==> src/rtl/demux_1to2_8bit_stream.sv <==
// Buffered 1:2 demultiplexer for 8-bit valid/ready streams.
// Each output port owns a 2-entry FIFO and a modulo-256 handshake counter.
module demux_1to2_8bit_stream (
  input  logic       clk,
  input  logic       rst_n,
  input  logic [7:0] in_data,
  input  logic       in_sel,
  input  logic       in_valid,
  output logic       in_ready,
  output logic [7:0] out0_data,
  output logic       out0_valid,
  input  logic       out0_ready,
  output logic [7:0] out1_data,
  output logic       out1_valid,
  input  logic       out1_ready,
  output logic [1:0] count0,
  output logic [1:0] count1,
  output logic [7:0] xfer0,
  output logic [7:0] xfer1
);

  localparam int unsigned Depth = 2;
  localparam int unsigned NumPorts = 2;

  logic [7:0] mem_q    [NumPorts][Depth];
  logic [7:0] mem_d    [NumPorts][Depth];
  logic [1:0] count_q  [NumPorts];
  logic [1:0] count_d  [NumPorts];
  logic [7:0] xfer_q   [NumPorts];
  logic [7:0] xfer_d   [NumPorts];
  logic       rd_ptr_q [NumPorts];
  logic       rd_ptr_d [NumPorts];
  logic       wr_ptr_q [NumPorts];
  logic       wr_ptr_d [NumPorts];

  logic [NumPorts-1:0] out_ready;
  logic [NumPorts-1:0] push;
  logic [NumPorts-1:0] pop;

  assign out_ready = {out1_ready, out0_ready};

  // Strict in-order: only the selected port's occupancy gates acceptance.
  assign in_ready = in_sel ? (count_q[1] != 2'd2) : (count_q[0] != 2'd2);

  always_comb begin
    mem_d    = mem_q;
    count_d  = count_q;
    xfer_d   = xfer_q;
    rd_ptr_d = rd_ptr_q;
    wr_ptr_d = wr_ptr_q;
    push     = '0;
    pop      = '0;
    for (int p = 0; p < NumPorts; p++) begin
      push[p] = in_valid && in_ready && (in_sel == 1'(p));
      pop[p]  = (count_q[p] != 2'd0) && out_ready[p];
      if (push[p]) begin
        mem_d[p][wr_ptr_q[p]] = in_data;
        wr_ptr_d[p]           = ~wr_ptr_q[p];
      end
      if (pop[p]) begin
        rd_ptr_d[p] = ~rd_ptr_q[p];
        xfer_d[p]   = xfer_q[p] + 8'd1;
      end
      unique case ({push[p], pop[p]})
        2'b10:   count_d[p] = count_q[p] + 2'd1;
        2'b01:   count_d[p] = count_q[p] - 2'd1;
        default: count_d[p] = count_q[p];
      endcase
    end
  end

  always_ff @(posedge clk or negedge rst_n) begin
    if (!rst_n) begin
      for (int p = 0; p < NumPorts; p++) begin
        for (int e = 0; e < Depth; e++) begin
          mem_q[p][e] <= 8'h00;
        end
        count_q[p]  <= 2'd0;
        xfer_q[p]   <= 8'd0;
        rd_ptr_q[p] <= 1'b0;
        wr_ptr_q[p] <= 1'b0;
      end
    end else begin
      mem_q    <= mem_d;
      count_q  <= count_d;
      xfer_q   <= xfer_d;
      rd_ptr_q <= rd_ptr_d;
      wr_ptr_q <= wr_ptr_d;
    end
  end

  assign out0_data  = mem_q[0][rd_ptr_q[0]];
  assign out1_data  = mem_q[1][rd_ptr_q[1]];
  assign out0_valid = (count_q[0] != 2'd0);
  assign out1_valid = (count_q[1] != 2'd0);
  assign count0     = count_q[0];
  assign count1     = count_q[1];
  assign xfer0      = xfer_q[0];
  assign xfer1      = xfer_q[1];

endmodule

==> config.mk <==
export PLATFORM = ihp-sg13g2
export DESIGN_NAME = demux_1to2_8bit_stream
export DESIGN_NICKNAME = d
export VERILOG_FILES = /design/src/rtl/demux_1to2_8bit_stream.sv
export SDC_FILE = /design/constraint.sdc
export NUM_CORES = 1
export LEC_CHECK = 0
export BUFFER_PORTS_ARGS = -buffer_cell sg13g2_buf_2
export CELL_PAD_IN_SITES_DETAIL_PLACEMENT = 0
export CELL_PAD_IN_SITES_GLOBAL_PLACEMENT = 2
export CORE_ASPECT_RATIO = 1.2
export CORE_UTILIZATION = 35
export CTS_BUF_LIST = sg13g2_buf_2 sg13g2_buf_4 sg13g2_buf_8
export CTS_CLUSTER_SIZE = 5
export DETAILED_ROUTE_END_ITERATION = 8
export HOLD_SLACK_MARGIN = 0.12
export MAX_ROUTING_LAYER = Metal4
export PLACE_DENSITY_LB_ADDON = 0.1
export SKIP_CTS_REPAIR_TIMING = 1
export SYNTH_ARGS = -nofsm -noshare
export SYNTH_HDL_FRONTEND = slang
export SYNTH_SLANG_ARGS = --single-unit
==> constraint.sdc <==
create_clock -name clk -period 0.9 [get_ports clk]
set_input_delay 0.135 -clock clk [delete_from_list [all_inputs] [get_ports clk]]
set_output_delay 0.135 -clock clk [all_outputs]
set_load 0.03 [all_outputs]
==> results of run 1 <==
worst register-to-register path, stage delays in order (launching register included):
cell,delay [ns]
dfrbpq_2,0.22
buf_2,0.09
or2_1,0.09
buf_1,0.08
buf_1,0.07
nand4_1,0.12
xnor2_1,0.12
routing by layer:
layer / vias to the layer above / part of all wire
Metal5: - / 0
Metal4: 0 / 0.0016
Metal3: 4 / 0.45
Metal2: 745 / 0.55
Metal1: 968 / -
sequential cells by signal (all words and copies together) (netlist names):
signal / cells
mem_q: 32
xfer0: 8
xfer1: 8
count0: 2
count1: 2
rd_ptr_q: 2
wr_ptr_q: 2
cell families (layout without fill, tap and decap cells):
kind of cell    after synthesis  count (layout)  synth area share
buf+inv                      14             136            0.0207
xor+xnor                     18              18            0.0572
simple gates                 44              44            0.0910
mux                          50              50             0.199
flops                        56              56             0.601
compound gates               15              15            0.0314
how the worst max path moves through the flow:
stage                            endpoint  slack [ns]
global placement     xfer1[4]$_DFFE_PN0P_        0.01
finish                       out1_data[4]       -0.07
CTS                          out1_data[3]       -0.15
detailed placement   xfer1[4]$_DFFE_PN0P_        0.01
floorplan           mem_q[10]$_DFFE_PN0P_       -0.04
global route                 out1_data[4]       -0.13
layout by cell type, fill, tap and decap left out, types with 2 or more instances in the layout:
cell,Yosys,layout
dfrbpq_2,0,9
nor3_1,5,4
nor3_2,2,3
dlygate4sd3_1,0,10
buf_4,1,30
mux2_1,49,49
buf_8,0,11
nor2b_2,0,2
nor4_2,0,4
buf_1,5,25
nand2b_1,3,3
a21oi_1,3,2
and2_1,3,3
dfrbpq_1,56,47
o21ai_1,10,10
nor2b_1,7,5
buf_2,0,52
nor2_1,4,3
or2_1,2,2
xor2_1,7,7
nand2_1,6,6
inv_1,8,8
xnor2_1,11,11
a21o_1,2,2
nand3_1,4,4
power by group through the flow:
stage          Sequential (mW)  Combinational [mW]  Clock, mW
3_5_place_dp              5.34                3.33          0
2_1_floorplan             5.57                1.87          0
5_1_grt                   5.39                4.12       1.19
6_report                  5.30                3.84       1.06
4_1_cts                   5.30                3.35       1.09
3_3_place_gp              5.34                3.34          0
cell type report:
| cell class | count | area (sq um) | area share |
|---|---|---|---|
| multi-input combinational | 127 | 1800 | 0.294 |
| clock buffer | 16 | 194 | 0.0318 |
| inverter | 8 | 43.5 | 0.00713 |
| sequential | 56 | 2760 | 0.452 |
| timing repair buffer | 112 | 1320 | 0.216 |
==> results.toml, run 1 <==
[floorplanning]
start_util = 0.364
io-pin-count = 53
die_area_sq_um = 22300
die_w_um = 139
die_y_um = 160
well_tap_count = 0
core_sq_um = 12500
num_rows = 32

[routing]
drt_first_pass_iters = 4
routed-wl-metal4_um = 13
viasPerCell = 5.38
drt_iter0_markers = 59
wirelength_mm = 7.92
metal3WireLength_mm = 3.55
metal2_length_mm = 4.36
wl_per_cell_um = 24.8
vias = 1717
drc = 0
ant_nets = 0

[pwr]
switchingPower_mw = 2.77
leakagePower_nw = 446
swShare = 0.271
vdd_drop_max_v = 0.0178
internal_power_mw = 7.43
p_comb_frac = 0.377
p_seq_frac = 0.520
powerDensity_nw_per_um2 = 1670
total_power_mw = 10.2
clkPwrFrac = 0.104

[finish]
synthToLayoutAreaGrowth_pct = 33.8
instances_no_fill = 319
stdcell_area_sq_um = 6110
post-route-util = 0.487
drive_gt1_frac = 0.364
nFillCells = 711
nets = 328
antenna_cells = 0

[sta]
holdWs_ns = 0.153
worstMarginPinSlew_ns = 0.184
min_period_over_period = 1.08
fin_ws_ns = -0.0682
drv_fanout = 0
fmax_mhz = 1030
setup_viol = 15
finClkSkew_ns = 0.00452
hold_viol = 0
rsz0062_at_grt = "true"
finalSetupTns_ns = -0.688
slew_headroom = 0.927
min_period_ns = 0.968
final-max-slew-violation-count = 0

[synthesis]
synthesis.area_sq_um = 4570
ys_seq_elements = 56
syn_inst = 197
avgSynthCellArea_sq_um = 23.2
synth.top_cells.by_count = "56 x dfrbpq_1, 49 x mux2_1, 11 x xnor2_1"
yosysTopAreaCell = "dfrbpq_1"
synthFlopType = "dfrbpq_1"
synth_cell_types = 25
syn_nets = 211
netlist_top_cells_area = "dfrbpq_1 60%, mux2_1 19%, xnor2_1 3.5%, xor2_1 2.2%, o21ai_1 2.0%"
yosysWarnings = 1
synth_most_common_cell = "dfrbpq_1"
synth_top_area_frac = 0.601
ys_seq_area_frac = 0.601

[worst_setup_path]
r2r_slack_ns = 0.01
path_cells = "buf_4 > mux2_1 > buf_4"
critPathMaxFanout = 4
cp_num_buf_inv = 2
cp.required_ns = 0.76
reg2reg_depth = 6
reg2reg_to = "xfer0[2]$_DFFE_PN0P_"
worstSetupPathType = "reg -> out"
crit_path_max_incr_delay_ns = 0.22
path_depth = 3
cp-startpoint = "rd_ptr_q[0]$_DFFE_PN0P_"
cp_top_family = "flip-flops"
startpoint_type = "register"
r2r-start = "count0[0]$_DFFE_PN0P_"
cp-end-kind = "primary output"
crit_slowest_cell = "dfrbpq_2"
cpMostUsedCell = "buf_4"
cp.arrival_ns = 0.83

[cts]
tritoncts = "built"
max-clock-path-buffers = 2
cts_max_level = 3
clk_latency_ns = 0.24
clock-root-buffer = "buf_4"
clock_sinks = 56
clk_pin_slew_ns = 0.05
numCtsBuffers = 9

[placement]
dp_hpwl_mm = 5.98
numPortBuffers = 52
dp.cells = 277
gp_congestion = 0.621
pre_cts_ws_ns = 0.0149
place_area_sq_um = 5370

[hold_path]
min_path_type = "in -> reg"
holdCritStartpoint = "out1_ready"
holdPathStages = 3
holdPathEnd = "count1[1]$_DFFE_PN0P_"

[outcome]
violations = "setup timing"
status = "complete, but fails checks"

[global_route]
grt_use_metal4 = 0
grt_busiest_layer = "Metal2"
antenna_found_initial = 0
grt_pass1_vias = 1890
metal3_usage = 0.0810
track_usage = 0.0697
grt_overflow = 0
grt_pass1_wl_mm = 12.4
grt_max_degree = 9
grtUsagemetal2 = 0.124

[flow_run]
maxCapViolCount = 0
Note: power is estimated with default switching activity, not from simulation.
==> run 2, diff against run 1 <==
Settings changed: GPL_ROUTABILITY_DRIVEN from default to 0, SKIP_CTS_REPAIR_TIMING 1 to default.
==> results.toml, run 2 (synthesis gave the netlist of run 1 again) <==
[outcome]
status = "complete, but fails checks"
violations = "setup timing"

[sta]
holdWs_ns = 0.155
min_period_ns = 0.953
fmax_mhz = 1050
setup_viol = 19
worstMarginPinSlew_ns = 0.231
rsz0062_at_grt = "true"
fin_ws_ns = -0.0528
finClkSkew_ns = 0.00355
min_period_over_period = 1.06
hold_viol = 0
slew_headroom = 0.908
final-max-slew-violation-count = 0
drv_fanout = 0

[floorplanning]
die_w_um = 139
io-pin-count = 53
num_rows = 32
die_y_um = 160
start_util = 0.364
well_tap_count = 0
core_sq_um = 12500
die_area_sq_um = 22300

[routing]
vias = 1727
drt_first_pass_iters = 4
ant_nets = 0
wirelength_mm = 7.93
drc = 0
viasPerCell = 5.40
wl_per_cell_um = 24.8
drt_iter0_markers = 56

[pwr]
vdd_drop_max_v = 0.0173
total_power_mw = 10.3
powerDensity_nw_per_um2 = 1680
leakagePower_nw = 448

[cts]
clock_sinks = 56
tritoncts = "built"
clk_pin_slew_ns = 0.05
numCtsBuffers = 9
clk_latency_ns = 0.23
max-clock-path-buffers = 2
clock-root-buffer = "buf_4"
cts_max_level = 3

[finish]
nFillCells = 714
most-common-layout-cells = "51 x buf_2, 48 x mux2_1, 47 x dfrbpq_1"
multiInputGateArea_sq_um = 1740
stdcell_area_sq_um = 6090
nets = 329
top_register = "mem_q"
final_common_cell = "buf_2"
antenna_cells = 0
regArea_sq_um = 2760
largest_register_ffs = 32
synthToLayoutAreaGrowth_pct = 33.5
drive_gt1_frac = 0.341

[placement]
dp_hpwl_mm = 5.98
place_area_sq_um = 5370
numPortBuffers = 52

[global_route]
antenna_found_initial = 0
grt_pass1_wl_mm = 12.6
grt_pass1_vias = 1957
track_usage = 0.0705
grt_max_degree = 9
grt_overflow = 0

[worst_setup_path]
critPathMaxFanout = 3
cp.required_ns = 0.76
startpoint_type = "register"
worstSetupPathType = "reg -> out"
r2r-start = "count1[1]$_DFFE_PN0P_"
cp-end-kind = "primary output"
r2r_slack_ns = -0.01
cpMostUsedCell = "buf_8"
cp.arrival_ns = 0.82
path_cells = "buf_8 > mux2_2 > buf_8"
crit_slowest_cell = "dfrbpq_2"
crit_path_max_incr_delay_ns = 0.22
cp-startpoint = "rd_ptr_q[0]$_DFFE_PN0P_"

[flow_run]
maxCapViolCount = 0

[hold_path]
min_path_type = "in -> reg"
holdCritStartpoint = "out1_ready"
run 2: cell count changes in the layout (fill, tap and decap cells not counted), moves of 2 or more:
| cell | change |
|---|---|
| buf_4 | -4 |
| buf_8 | +4 |
| nor4_2 | -4 |
| nor4_1 | +4 |
| buf_1 | +2 |
run 2: worst paths after layout:
path	cells after the start	endpoint
hold reg to reg	1	xfer1[7]$_DFFE_PN0P_
max in group asynchronous	4	xfer1[4]$_DFFE_PN0P_
setup reg to reg	5	mem_q[7]$_DFFE_PN0P_
min in group asynchronous	2	count1[0]$_DFFE_PN0P_
hold / removal	3	count1[1]$_DFFE_PN0P_
setup / recovery	3	out1_data[3]
run 2: report_power, final:
group,internal (mW),total (mW),switching [mW]
Combinational,2.12,3.90,1.78
Clock,0.517,1.06,0.540
Sequential,4.87,5.30,0.430
Total,7.51,10.3,2.75
run 2: timing repair:
item / in CTS / in global routing
endpoints found under the setup margin: 20 / 53
hold endpoints to repair: 22 / 1
setup buffers: 9 / 10
pin swaps: 2 / 3
resized for setup: 29 / 13
hold buffers: 9 / 1
run 2: area by class of cell:
type,count,share of cell area
timing repair buffer,113,0.223
clock buffer,16,0.0319
sequential,56,0.453
inverter,8,0.00714
multi-input combinational,127,0.285
run 2: worst max-delay path, delay by kind of cell, from the launching register on:
kind	cells	cell delay, ns
flip-flops	1	0.22
multiplexers	1	0.19
buffers and inverters	2	0.17
run 2: per-stage QoR:
step / TNS [ns] / util / instances / setup WS [ns]
2_1_floorplan: -0.528 / - / 197 / -0.0352
3_3_place_gp: 0 / 0.428 / 277 / 0.0117
3_5_place_dp: 0 / 0.428 / 277 / 0.0149
4_1_cts: -0.893 / 0.473 / 310 / -0.0713
5_1_grt: -2.45 / 0.486 / 320 / -0.114
6_report: -0.602 / 0.486 / 320 / -0.0528
run 2: layer usage:
layer | global-route usage | up-vias | routed length (um)
Metal2 | 0.128 | 754 | 4370
Metal5 | - | - | 0
Metal3 | 0.0805 | 2 | 3550
Metal4 | 0 | 0 | 6
Metal1 | - | 971 | -
==> run 3, diff against run 2 <==
Settings changed: PLACE_DENSITY from default to 0.88, PLACE_DENSITY_LB_ADDON 0.1 to default.
==> results.toml, run 3 (synthesis gave the netlist of run 1 again) <==
[finish]
top_register = "mem_q"
most-common-layout-cells = "53 x buf_2, 48 x mux2_1, 46 x dfrbpq_1"
nets = 323
largest_register_ffs = 32
final_common_cell = "buf_2"
drive_gt1_frac = 0.389
instances_no_fill = 314
antenna_cells = 0
synthToLayoutAreaGrowth_pct = 33.7

[placement]
numPortBuffers = 52
dp.cells = 270
dp_hpwl_mm = 6.01

[routing]
metal3WireLength_mm = 3.15
ant_nets = 0
vias = 1682
drt_first_pass_iters = 5
wirelength_mm = 8.15
wl_per_cell_um = 25.9
drc = 0
metal2_length_mm = 4.91
drt_iter0_markers = 75
viasPerCell = 5.36
routed-wl-metal4_um = 91

[sta]
finClkSkew_ns = 0.00212
drv_fanout = 0
slew_headroom = 0.905
fin_ws_ns = -0.0548
final-max-slew-violation-count = 0
min_period_ns = 0.955
worstMarginPinSlew_ns = 0.239
setup_viol = 18
hold_viol = 0
min_period_over_period = 1.06
rsz0062_at_grt = "true"
fmax_mhz = 1050

[cts]
tritoncts = "built"
clk_pin_slew_ns = 0.05
clk_latency_ns = 0.23
numCtsBuffers = 9
clock-root-buffer = "buf_4"
max-clock-path-buffers = 2
cts_max_level = 3
clock_sinks = 56

[pwr]
leakagePower_nw = 452
vdd_drop_max_v = 0.0112
powerDensity_nw_per_um2 = 1680
total_power_mw = 10.3

[worst_setup_path]
worstSetupPathType = "reg -> out"
critPathMaxFanout = 5
cp.required_ns = 0.76
cp.arrival_ns = 0.82
startpoint_type = "register"
cp-end-kind = "primary output"

[outcome]
status = "complete, but fails checks"
violations = "setup timing"

[floorplanning]
die_w_um = 139
core_sq_um = 12500
die_area_sq_um = 22300
start_util = 0.364
die_y_um = 160
io-pin-count = 53
well_tap_count = 0
num_rows = 32

[global_route]
grt_pass1_wl_mm = 12.7
grt_pass1_vias = 1886
track_usage = 0.0713
grt_overflow = 0
grt_max_degree = 9
antenna_found_initial = 0

[flow_run]
maxCapViolCount = 0

[hold_path]
min_path_type = "in -> reg"
-- run 3: changes by cell type in the layout (fill, tap and decap cells not counted), moves of 3 or more --
cell,delta
buf_8,-3
nor3_2,+3
buf_1,-7
nor4_2,+4
nor3_1,-3
nor4_1,-4
-- run 3: final timing paths --
kind                                    startpoint                     to  slack (ns)  cells after the start
max in group asynchronous                    rst_n   xfer1[1]$_DFFE_PN0P_        0.08                      3
hold / removal                          out1_ready  count1[1]$_DFFE_PN0P_        0.15                      3
setup / recovery           rd_ptr_q[0]$_DFFE_PN0P_           out1_data[7]       -0.05                      3
setup reg to reg             count1[1]$_DFFE_PN0P_  mem_q[12]$_DFFE_PN0P_           0                      5
hold reg to reg               xfer0[7]$_DFFE_PN0P_   xfer0[7]$_DFFE_PN0P_        0.28                      1
min in group asynchronous                    rst_n  mem_q[21]$_DFFE_PN0P_        0.52                      2
-- run 3: repair_timing --
| action | CTS | global route |
|---|---|---|
| gates cloned | 0 | 0 |
| endpoints found under the setup margin | 18 | 42 |
| setup buffers | 6 | 13 |
| hold buffers | 9 | 1 |
| resized for setup | 28 | 22 |
| hold endpoints to repair | 33 | 4 |
| pin swaps | 2 | 6 |
-- run 3: metrics by stage --
stage	instance area [sq um]	setup TNS, ns	hold slack [ns]	worst slack [ns]	utilization
floorplan	4590	-0.528	0.216	-0.0352	-
global placement	5330	0	0.266	0.0298	0.425
detailed placement	5330	0	0.271	0.0274	0.425
CTS	5850	-0.713	0.134	-0.0663	0.466
global route	6110	-2.24	0.129	-0.109	0.487
finish	6110	-0.433	0.151	-0.0548	0.487
-- run 3: final cells by class --
type	instances	area, sq um
clock buffer	16	194
fill	694	6440
multi-input combinational	127	1820
timing repair buffer	107	1280
inverter	8	43.5
sequential	56	2760
-- run 3: where the power goes --
group	switching [mW]	internal, mW
combinational	1.83	2.04
sequential	0.474	4.88
clock	0.522	0.517
total	2.82	7.44
-- run 3: layer usage --
layer	GRT usage	part of all wire	up-vias
Metal1	-	-	957
Metal2	0.139	0.60	713
Metal3	0.0742	0.39	12
Metal4	0	0.011	0
Metal5	-	0	-
-- run 3: critical path, stage by stage (launching register included) --
cell and delay, ns:
dfrbpq_2 0.21, buf_8 0.09, mux2_2 0.19, buf_8 0.09
